<file path="config.mk">
export PLATFORM = asap7
export DESIGN_NAME = serial_sub_ctrl_flat
export DESIGN_NICKNAME = d
export VERILOG_FILES = /design/src/rtl/serial_sub_ctrl_if.sv /design/src/rtl/serial_sub_ctrl.sv /design/src/flat_wrapper.sv
export SDC_FILE = /design/constraint.sdc
export NUM_CORES = 1
export LEC_CHECK = 0
export BUFFER_PORTS_ARGS = -buffer_cell BUFx2_ASAP7_75t_R
export CORE_MARGIN = 1.2
export CORE_UTILIZATION = 56
export CORNER = BC
export DETAILED_ROUTE_END_ITERATION = 7
export GPL_TIMING_DRIVEN = 1
export PLACE_DENSITY = 0.87
export SYNTH_ARGS = -nofsm -noshare
export SYNTH_HDL_FRONTEND = slang
export SYNTH_HIERARCHICAL = 1
export SYNTH_MINIMUM_KEEP_SIZE = 0
export SYNTH_SLANG_ARGS = --single-unit
export TNS_END_PERCENT = 50
</file>
<file path="constraint.sdc">
# times in ps, capacitances in fF
create_clock -name clk -period 175 [get_ports clk]
set_input_delay 8.75 -clock clk [delete_from_list [all_inputs] [get_ports clk]]
set_output_delay 8.75 -clock clk [all_outputs]
set_load 0.5 [all_outputs]
</file>
<file path="src/rtl/serial_sub_ctrl_if.sv">
// serial_sub_ctrl_if: host-side start/operand/result bundle for the serial subtractor
interface serial_sub_ctrl_if #(parameter int WIDTH = 8);
  logic start;
  logic [WIDTH-1:0] a;
  logic [WIDTH-1:0] b;
  logic busy;
  logic done;
  logic [WIDTH-1:0] diff;
  logic borrow_out;
  modport master(output start, a, b, input busy, done, diff, borrow_out);
  modport slave(input start, a, b, output busy, done, diff, borrow_out);
endinterface

</file>
<file path="src/rtl/serial_sub_ctrl.sv">
// serial_sub_ctrl: LSB-first bit-serial unsigned subtractor with start/done handshake
module half_subtractor (
  input  logic x,
  input  logic y,
  output logic d,
  output logic bo
);
  assign d  = x ^ y;
  assign bo = ~x & y;
endmodule

module serial_sub_ctrl #(parameter int WIDTH = 8) (
  input logic clk,
  input logic rst,
  serial_sub_ctrl_if.slave bus
);
  localparam int CW = $clog2(WIDTH) + 1;
  typedef enum logic [1:0] {IDLE, RUN, DONE} state_t;
  state_t state, next;
  logic [WIDTH-1:0] sa, sb, diff;
  logic [CW-1:0] cnt;
  logic bflop, borrow, d1, b1, d, b2, bo, last;
  half_subtractor hs0 (.x(sa[0]), .y(sb[0]), .d(d1), .bo(b1));
  half_subtractor hs1 (.x(d1), .y(bflop), .d(d), .bo(b2));
  assign bo = b1 | b2;
  assign last = cnt == CW'(WIDTH - 1);
  always_ff @(posedge clk)
    state <= rst ? IDLE : next;
  always_comb
    next = state == IDLE ? (bus.start ? RUN : IDLE) :
           state == RUN  ? (last ? DONE : RUN) : IDLE;
  always_comb begin
    bus.busy       = state == RUN;
    bus.done       = state == DONE;
    bus.diff       = diff;
    bus.borrow_out = borrow;
  end
  always_ff @(posedge clk) begin
    if (rst) begin
      sa     <= '0;
      sb     <= '0;
      diff   <= '0;
      cnt    <= '0;
      bflop  <= 1'b0;
      borrow <= 1'b0;
    end else if (state == IDLE && bus.start) begin
      sa    <= bus.a;
      sb    <= bus.b;
      diff  <= '0;
      cnt   <= '0;
      bflop <= 1'b0;
    end else if (state == RUN) begin
      diff  <= {d, diff[WIDTH-1:1]};
      sa    <= sa >> 1;
      sb    <= sb >> 1;
      bflop <= bo;
      cnt   <= cnt + CW'(1);
      if (last) borrow <= bo;
    end
  end
endmodule

</file>
<file path="src/flat_wrapper.sv">
// flat-port wrapper written by rule: the top's interface ports become plain ports
module serial_sub_ctrl_flat 
#(parameter int WIDTH = 8)
  (clk, rst, bus_start, bus_a, bus_b, bus_busy, bus_done, bus_diff, bus_borrow_out);
  serial_sub_ctrl_if #(.WIDTH(WIDTH)) bus_i ();
  input logic clk;
  input logic rst;
  input wire logic [$bits(bus_i.start)-1:0] bus_start;
  input wire logic [$bits(bus_i.a)-1:0] bus_a;
  input wire logic [$bits(bus_i.b)-1:0] bus_b;
  output wire logic [$bits(bus_i.busy)-1:0] bus_busy;
  output wire logic [$bits(bus_i.done)-1:0] bus_done;
  output wire logic [$bits(bus_i.diff)-1:0] bus_diff;
  output wire logic [$bits(bus_i.borrow_out)-1:0] bus_borrow_out;
  assign bus_i.start = bus_start;
  assign bus_i.a = bus_a;
  assign bus_i.b = bus_b;
  assign bus_busy = bus_i.busy;
  assign bus_done = bus_i.done;
  assign bus_diff = bus_i.diff;
  assign bus_borrow_out = bus_i.borrow_out;
  serial_sub_ctrl #(.WIDTH(WIDTH)) u_core (.clk(clk), .rst(rst), .bus(bus_i));
endmodule
</file>
* Word level (Yosys, flattened, before mapping) *
Index checks and enable logic that the tools add are counted.

word-level totals
  register bits = 32
  output and inout bits = 11

operators by class
  $add $sub $neg = 1
  equal/unequal tests = 3
  multiplexer cells = 8
  bitwise gates (word level) = 8
  reductions and logical operators = 5

operator list
  kind                   count
  $mux W8                4
  $mux W2                3
  $add A4 B1 Y4 const B  1
  $eq A4 B3 Y1 const B   1
  $not A1 Y1             3
  $reduce_and A3 Y1      1
  $and A1 B1 Y1          2
  $eq A2 B1 Y1 const B   1
  $eq A2 B2 Y1 const B   1
  $logic_not A2 Y1       1
  $reduce_bool A2 Y1     1
  $reduce_or A2 Y1       1
  $xor A1 B1 Y1          2
  $logic_and A1 B1 Y1    1
  $mux W1                1
  $or A1 B1 Y1           1

* Logic depth before layout (Yosys ltp) *
Gate-level depths: netlist (run 1).

  word-level depth = 4
  mapped depth = 6

* By module *
The synthesis (run 1) kept the hierarchy.

modules (own cells, without submodules)
  module           instances  cells each  area each (um^2)  sequential area each (um^2)
  serial_sub_ctrl  1          165         21.272            9.331
  half_subtractor  2          3           0.364             0.000

* Worst setup path before layout (run 1) *
Ideal clock, no wire load.

  path kind = reg-to-reg
  start point = register u_core.sb[0]
  end point = register u_core.bflop
  arrival time = 140.1 ps
  setup slack = 24.8 ps
  stages on the path, launching flop included = 7
  period minus slack after synthesis = 150.2 ps
  cells stage by stage = DFFHQNx1 -> INVx1 -> XOR2x1 -> INVx1 -> AND2x4 -> OR3x1 -> OA211x2

on the way
  cells in the longest elaborated chain, start to end = 4
  elaborated cells between the ends (all ways) = 5
  classes of those cells = bitwise (5)

ends and longest elaborated chain
  element                   line                   source
  start: declaration        serial_sub_ctrl.sv:20  logic [WIDTH-1:0] sa, sb, diff;
  start signal: assignment  serial_sub_ctrl.sv:48  sb <= bus.b;
  start signal: assignment  serial_sub_ctrl.sv:55  sb <= sb >> 1;
  $xor A1 B1 Y1             serial_sub_ctrl.sv:8   assign d = x ^ y;
  net u_core.d1             serial_sub_ctrl.sv:22  logic bflop, borrow, d1, b1, d, b2, bo, last;
  $not A1 Y1                serial_sub_ctrl.sv:9   assign bo = ~x & y;
  $and A1 B1 Y1             serial_sub_ctrl.sv:9
  net u_core.b2             serial_sub_ctrl.sv:22
  $or A1 B1 Y1              serial_sub_ctrl.sv:25  assign bo = b1 | b2;
  end signal: assignment    serial_sub_ctrl.sv:56  bflop <= bo;
  end: declaration          serial_sub_ctrl.sv:22

The timed path passes the listed nets, and every way through them passes these cells.
A chain may end at the register's enable or synchronous reset.

* Worst setup path in the final report (run 1) *
  start point = register u_core.state[0]
  end point = output bus_busy

on the way
  cells in the longest elaborated chain, start to end = 1

ends and longest elaborated chain
  element                   line                   source
  start: declaration        serial_sub_ctrl.sv:19  state_t state, next;
  start signal: assignment  serial_sub_ctrl.sv:28  state <= rst ? IDLE : next;
  $eq A2 B1 Y1              serial_sub_ctrl.sv:33  bus.busy = state == RUN;
  end: declaration          flat_wrapper.sv:11     output wire logic [$bits(bus_i.busy)-1:0] bus_busy;

Every way passes these cells.

==> impl_metrics.toml, run 1 <==
[timing]
drv_slew = 0
rsz0062_at_grt = "no"
fin_tns_setup_ps = 0
max_slew_margin_pct = 73.83
tightest_slew_ps = 83.75
fmax_mhz = 6001
setup_violations = 0
period_needed_ps = 166.6
fin_crit_sh_pct = 95.23
fin_ws_ps = 8.352
hold_viol = 0
clock_skew_ps = 2.685

[cts]
cts.path.max_buffers = 2
tritoncts = "done"
cts_buffers = 5
clk-insertion-delay-late_ps = 37
clk_pin_slew_worst_paths_ps = 22
clock-sinks = 32
h-tree-depth = 2
root_buffer = "BUFx2"

[synthesis]
synth_cell_types = 27
synth_area_um2 = 22.00
seq_area_frac_synth_pct = 42.41
ys_ff_latch = 32
synthCells = 171
synth_flop_cell = "DFFHQNx1"
yosys_warnings = 35
syn_area_per_cell_um2 = 0.1287
syn-num-nets = 190
synth-async-reset-ratio_pct = 0

[die]
coreArea_um2 = 36.89
num_rows = 22
die_h_um = 8.668
die-area_um2 = 75.13
die_x_um = 8.668
initial_core_util_pct = 59.64
boundaryPins = 30

[place]
portBuffers = 29
pre_cts_slack_ps = 7.851
gp_congestion = 0.4863
dp_hpwl_um = 275.7

[setup_path]
r2r-end = "u_core/sa[7]$_SDFFE_PP0P_"
cp-start-kind = "register"
cp_max_fo = 20
crit_slowest_cell = "DFFHQNx1"
arrival_ps = 158
crit_start = "u_core/state[0]$_SDFF_PP0_"
path_cells = "INVx3 > NAND2x2 > INVx4 > BUFx2"
setup.worst_path.end = "bus_busy"
r2r_setup_slack_ps = 17
end_kind = "output pin"
slowest_delay_ps = 47
critPathKind = "reg -> out"
r2r_start = "u_core/state[0]$_SDFF_PP0_"
critPathRequiredTime_ps = 166
reg2regPathDepth = 6

[route]
drt-m2-wl_um = 143
drc = 0
routed_wl_um = 394
drt_iter0_markers = 29
post_drt_via_cell_ratio = 6.143
wl_per_cell_um = 1.481
ant_nets = 0
m4_length_um = 34
first_pass_iters = 2
wl_m3_um = 194
dr_total_vias = 1634

[final_layout]
finalNetCount = 240
drive_gt1_share_pct = 44.14
syn_to_final_growth_pct = 21.74
diodes = 0

[global_route]
grt_pass1_wl_um = 646
grt_pass1_vias = 1601
grt_remaining_overflow = 0
grt_use_total_pct = 6.606
grt_max_degree = 21

[worst_hold_path]
hold_class = "in -> reg"

[pwr]
ir_drop_uv = 5103
p_per_area_mw_per_mm2 = 20960
p_leak_nw = 16.11

[status]
status = "complete, no violations"

[flow_run]
drv_cap = 0
timing repair:
| item | in CTS | in global routing |
|---|---|---|
| hold buffers | 16 | 4 |
| resized for setup | 2 | 1 |
| setup endpoints to repair | 1 | 1 |
| setup buffers | 2 | 0 |
| endpoints found under the hold margin | 13 | 4 |
| pin swaps | 0 | 1 |
cell families after synthesis:
family | after synthesis | share of synthesized area (%)
AOI/OAI and AO/OA | 48 | 23.66
xor gates and xnor gates | 2 | 1.590
buffers and inverters | 44 | 12.26
DFF | 32 | 42.41
and+or+nand+nor | 45 | 20.08
worst max-delay path: cells and delay by family (launching register included):
| kind | cells | cell delay (ps) |
|---|---|---|
| DFF | 1 | 47 |
| and+or+nand+nor | 1 | 21 |
| buffers and inverters | 3 | 51 |
where the power goes:
group          switching, mW  total (mW)  internal (mW)
combinational         0.0489       0.104         0.0549
clock                 0.0907       0.157         0.0666
sequential           0.00842       0.300          0.292
total                  0.148       0.562          0.413
how the worst min path moves through the flow:
stage	start	endpoint	slack (ps)	cells past startpoint
after global routing	rst	u_core/sb[7]$_SDFFE_PP0P_	6	4
after global placement	rst	u_core/sa[7]$_SDFFE_PP0P_	24	2
after CTS	bus_b[6]	u_core/sb[6]$_SDFFE_PP0P_	0.06	3
final	rst	u_core/sb[7]$_SDFFE_PP0P_	8	4
after detailed placement	rst	u_core/sa[7]$_SDFFE_PP0P_	24	2
after floorplan	bus_a[7]	u_core/sa[7]$_SDFFE_PP0P_	14	2
final cells by class:
type | count | area, um^2
inverter | 33 | 1.545
clock buffer | 8 | 0.6269
sequential | 32 | 9.346
timing repair buffer | 54 | 4.010
fill | 185 | 10.10
multi-input combinational | 95 | 9.973
tap | 44 | 1.283
layout by cell type (no fill, tap or decap), types with 6 or more instances in the layout:
cell	n
OA21x2	15
AO21x1	6
BUFx2	56
OR3x1	9
INVx1	30
DFFHQNx1	31
NAND2x1	6
OA211x2	9
AO32x1	14
NOR2x1	15
state kept, by name, summed over array words and instances, names as in the netlist:
signal / count
u_core/sb: 8
u_core/state: 2
u_core/cnt: 4
u_core/bus.borrow_out: 1
u_core/sa: 8
u_core/bus.diff: 8
u_core/bflop: 1
metal layers:
metal / GRT usage, % / part of all wire [%] / vias to the layer above
M7: 0 / 0 / -
M6: 0 / 0 / 0
M5: 3.518 / 5.6 / 0
M4: 2.468 / 8.6 / 21
M3: 13.09 / 49 / 98
M2: 13.18 / 36 / 843
M1: - / - / 672
metrics by stage:
stage	util [%]	total power, mW	instances	hold WS, ps	instance area, um^2
6_report	72.61	0.5615	266	8.400	26.78
5_1_grt	72.61	0.5785	266	6.424	26.78
4_1_cts	71.78	0.5611	262	0.06398	26.48
3_5_place_dp	66.36	0.4040	236	24.34	24.48
3_3_place_gp	66.36	0.4025	236	23.91	24.48
2_1_floorplan	-	0.3907	171	13.68	22.00
cells in the mapped netlist, types with 4 or more instances:
library cell | n | area (um^2)
NAND2x1 | 6 | 0.5249
INVx1 | 30 | 1.312
OA211x2 | 9 | 1.050
OA21x2 | 15 | 1.531
NOR2x1 | 15 | 1.312
OR3x1 | 9 | 0.7873
AO21x1 | 6 | 0.5249
AO32x1 | 14 | 1.633
AND3x1 | 4 | 0.3499
DFFHQNx1 | 32 | 9.331
Note: power is estimated with default switching activity, not from simulation.
==> run 2: changes to the inputs <==
--- a/config.mk
+++ b/config.mk
@@ -11,7 +11,7 @@
 export CORNER = BC
 export DETAILED_ROUTE_END_ITERATION = 7
 export GPL_TIMING_DRIVEN = 1
-export PLACE_DENSITY = 0.87
+export PLACE_DENSITY_LB_ADDON = 0.3
 export SYNTH_ARGS = -nofsm -noshare
 export SYNTH_HDL_FRONTEND = slang
 export SYNTH_HIERARCHICAL = 1
==> impl_metrics.toml, run 2 (synthesized netlist as in run 1, its figures left out) <==
[route]
routed_wl_um = 402
drc = 0
post_drt_via_cell_ratio = 6.158
ant_nets = 0
first_pass_iters = 2
drt_iter0_markers = 19
wl_per_cell_um = 1.517
dr_total_vias = 1632

[setup_path]
arrival_ps = 156
critPathRequiredTime_ps = 166
cp_max_fo = 20
path_cells = "NAND2x2 > INVx2 > BUFx2"
crit_slowest_cell = "DFFHQNx2"
end_kind = "output pin"
cp-start-kind = "register"
slowest_delay_ps = 60
critPathKind = "reg -> out"

[timing]
fmax_mhz = 6056
fin_ws_ps = 9.882
rsz0062_at_grt = "no"
hold_viol = 0
drv_slew = 0
fin_tns_setup_ps = 0
setup_violations = 0
holdWs_ps = 7.568
clock_skew_ps = 2.982
fin_crit_sh_pct = 94.35
tightest_slew_ps = 81.88
period_needed_ps = 165.1
max_slew_margin_pct = 74.41

[global_route]
grt_pass1_vias = 1630
grt_remaining_overflow = 0
grt_use_total_pct = 7.028
grt_max_degree = 21
grt_pass1_wl_um = 681

[place]
portBuffers = 29
gp_congestion = 0.4914
dp.cells = 237
dp_hpwl_um = 283.1
pre_cts_slack_ps = 19.42

[flow_run]
drv_cap = 0

[cts]
h-tree-depth = 2
clock-sinks = 32
cts_setup_buffers = 0
root_buffer = "BUFx2"
cts_buffers = 5
cts.path.max_buffers = 2
clk_pin_slew_worst_paths_ps = 22
tritoncts = "done"
clk-insertion-delay-late_ps = 37

[pwr]
p_per_area_mw_per_mm2 = 21100
p_leak_nw = 15.83
ir_drop_uv = 5580
power.total_uw = 562.7

[final_layout]
finalNetCount = 239
syn_to_final_growth_pct = 21.21
final_cells = 265
diodes = 0
layout_common_cells = "BUFx2, DFFHQNx1, INVx1, OA21x2, NOR2x1"
layout_commonest_cell = "BUFx2"
drive_gt1_share_pct = 43.89
reg_top3 = "u_core/bus.diff (8), u_core/sa (8), u_core/sb (8)"
fill_cells = 198

[die]
num_rows = 22
die_h_um = 8.668
die_x_um = 8.668
die-area_um2 = 75.13
boundaryPins = 30
coreArea_um2 = 36.89
initial_core_util_pct = 59.64

[status]
status = "complete, no violations"

[worst_hold_path]
hold_class = "in -> reg"
-- run 2: changes by cell type in the layout (fill, tap and decap cells not counted), sizes merged --
cell  change
BUF       -1
-- run 2: final cells by class --
cell class	count	area [um^2]	area share, %
Sequential cell	32	9.346	35.05
Tap cell	44	1.283	4.811
Inverter	33	1.516	5.686
Clock buffer	8	0.6269	2.351
Timing Repair Buffer	53	3.922	14.71
Multi-Input combinational cell	95	9.973	37.40
-- run 2: report_power, final --
group	total [mW]	switching, mW	internal [mW]
logic	0.105	0.0489	0.0556
registers	0.300	0.00823	0.292
clock network	0.158	0.0914	0.0666
total	0.563	0.149	0.414
-- run 2: critical path: cells and delay by family (launching register included) --
family | cells | cell delay (ps)
and+or+nand+nor | 1 | 15
buffers and inverters | 2 | 42
DFF | 1 | 60
-- run 2: metal layers --
metal / wire [um] / global-route usage [%]
M7: 0 / 0
M6: 0 / 0
M5: 20 / 3.183
M4: 37 / 3.380
M3: 196 / 13.38
M2: 147 / 14.45
-- run 2: final timing paths --
check                              from                          to  slack, ps  cells past startpoint
min                                 rst   u_core/sb[7]$_SDFFE_PP0P_          8                      4
max reg2reg  u_core/state[1]$_SDFF_PP0_   u_core/sa[7]$_SDFFE_PP0P_         18                      5
min reg2reg  u_core/cnt[3]$_SDFFE_PP0P_  u_core/cnt[3]$_SDFFE_PP0P_         42                      1
max          u_core/state[1]$_SDFF_PP0_                    bus_busy         10                      3
-- run 2: what timing repair did --
item,4_1_cts,5_1_grt
hold buffers,19,1
endpoints found under the setup margin,0,1
endpoints found under the hold margin,16,1
resized for setup,0,1
-- run 2: metrics by stage --
stage,util [%],cell area [um^2]
floorplan,-,22.00
global placement,66.60,24.57
detailed placement,66.60,24.57
CTS,72.06,26.58
global route,72.29,26.67
finish,72.29,26.67
==> run 3: changes to the inputs <==
--- a/config.mk
+++ b/config.mk
@@ -11,6 +11,7 @@
 export CORNER = BC
 export DETAILED_ROUTE_END_ITERATION = 7
 export GPL_TIMING_DRIVEN = 1
+export HOLD_SLACK_MARGIN = 15.0
 export PLACE_DENSITY_LB_ADDON = 0.3
 export SYNTH_ARGS = -nofsm -noshare
 export SYNTH_HDL_FRONTEND = slang
==> impl_metrics.toml, run 3 (synthesized netlist as in run 1, its figures left out) <==
[status]
status = "complete, no violations"

[flow_run]
drv_cap = 0

[route]
drc = 0
ant_nets = 0
drt-m2-wl_um = 145
post_drt_via_cell_ratio = 6.251
wl_m3_um = 222
first_pass_iters = 2
dr_total_vias = 1769
wl_per_cell_um = 1.537
routed_wl_um = 435
m4_length_um = 47
drt_iter0_markers = 37

[pwr]
p_per_area_mw_per_mm2 = 20490
power.total_uw = 573.4
p_leak_nw = 16.66
ir_drop_uv = 5453

[final_layout]
layout_commonest_cell = "BUFx2"
layout_common_cells = "BUFx2, DFFHQNx1, INVx1, OA21x2, NOR2x1"
diodes = 0
fill_cells = 183
reg_top3 = "u_core/bus.diff (8), u_core/sa (8), u_core/sb (8)"
syn_to_final_growth_pct = 27.17
finalNetCount = 257
drive_gt1_share_pct = 48.12

[timing]
fin_crit_sh_pct = 94.04
fmax_mhz = 6076
rsz0062_at_grt = "no"
max_slew_margin_pct = 73.65
tightest_slew_ps = 84.33
fin_tns_setup_ps = 0
period_needed_ps = 164.6
fin_ws_ps = 10.43
hold_viol = 0
clock_skew_ps = 3.003
drv_slew = 0
setup_violations = 0

[global_route]
grt_pass1_vias = 1729
grt_remaining_overflow = 0
grt_max_degree = 21
grt_use_total_pct = 7.546
grt_pass1_wl_um = 734

[cts]
clock-sinks = 32
cts_buffers = 5
cts.path.max_buffers = 2
tritoncts = "done"
clk_pin_slew_worst_paths_ps = 22
clk-insertion-delay-late_ps = 37
h-tree-depth = 2
root_buffer = "BUFx2"

[setup_path]
path_delay_family = "flip-flops"
cp_max_fo = 20
reg2regPathDepth = 5
critical_path_buf_inv_count = 2
cp-start-kind = "register"
end_kind = "output pin"
slowest_delay_ps = 60
arrival_ps = 156
crit_slowest_cell = "DFFHQNx2"
critPathRequiredTime_ps = 166
critPathKind = "reg -> out"
crit_cells = 3
path_cells = "NAND2x2 > INVx2 > BUFx2"

[die]
num_rows = 22
initial_core_util_pct = 59.64
die_x_um = 8.668
coreArea_um2 = 36.89
boundaryPins = 30
die-area_um2 = 75.13
die_h_um = 8.668

[place]
gp_congestion = 0.4914
portBuffers = 29
pre_cts_slack_ps = 19.42
dp_hpwl_um = 283.1

[worst_hold_path]
hold_class = "in -> reg"
min_path_cells = 3
==> run 3: cell types whose count changed in the layout (fill, tap and decap cells not counted), sizes merged <==
| cell | before | now |
|---|---|---|
| BUF | 61 | 79 |
==> run 3: layout make-up <==
cell class,instances,area [um^2],area share [%]
repair buffers,71,5.234,18.71
flip-flops and latches,32,9.346,33.40
clock buffers,8,0.6269,2.241
well taps,44,1.283,4.586
inverters,33,1.516,5.419
multi-input cells,95,9.973,35.64
==> run 3: final timing paths <==
check	startpoint	endpoint	slack, ps
worst min-delay path	bus_start	u_core/sa[5]$_SDFFE_PP0P_	17
worst max-delay path	u_core/state[1]$_SDFF_PP0_	bus_busy	10
worst max register to register	u_core/state[1]$_SDFF_PP0_	u_core/sa[7]$_SDFFE_PP0P_	18
worst min register to register	u_core/cnt[3]$_SDFFE_PP0P_	u_core/cnt[3]$_SDFFE_PP0P_	42
==> run 3: stage by stage <==
step	hold slack, ps	std cells	cell area [um^2]	util, %
floorplan	13.68	171	22.00	-
global placement	24.01	237	24.57	66.60
detailed placement	24.06	237	24.57	66.60
CTS	15.63	283	27.96	75.81
global route	16.00	283	27.98	75.85
finish	17.00	283	27.98	75.85
==> run 3: where the power goes <==
group,switching (mW),total (mW),internal (mW)
logic,0.0517,0.114,0.0623
registers,0.00829,0.300,0.292
clock network,0.0926,0.159,0.0666
==> run 3: worst reg2reg max path, stage delays in order (launching register included) <==
cell and delay, ps:
DFFHQNx2 60, NAND2x2 15, INVx2 21, OR3x1 31
AOI21x1 9, BUFx2 13
==> run 3: what timing repair did <==
action	CTS	global route
hold endpoints to repair	21	0
hold buffers	38	0
gates resized for setup	0	1
setup endpoints to repair	0	1
setup buffers	0	0
==> run 3: layer usage <==
metal	up-vias	share of wire, %	GRT usage (%)
M7	-	0	0
M2	914	33	14.55
M6	0	0	0
M1	706	-	-
M4	21	11	3.594
M3	128	51	15.41
M5	0	4.6	3.183
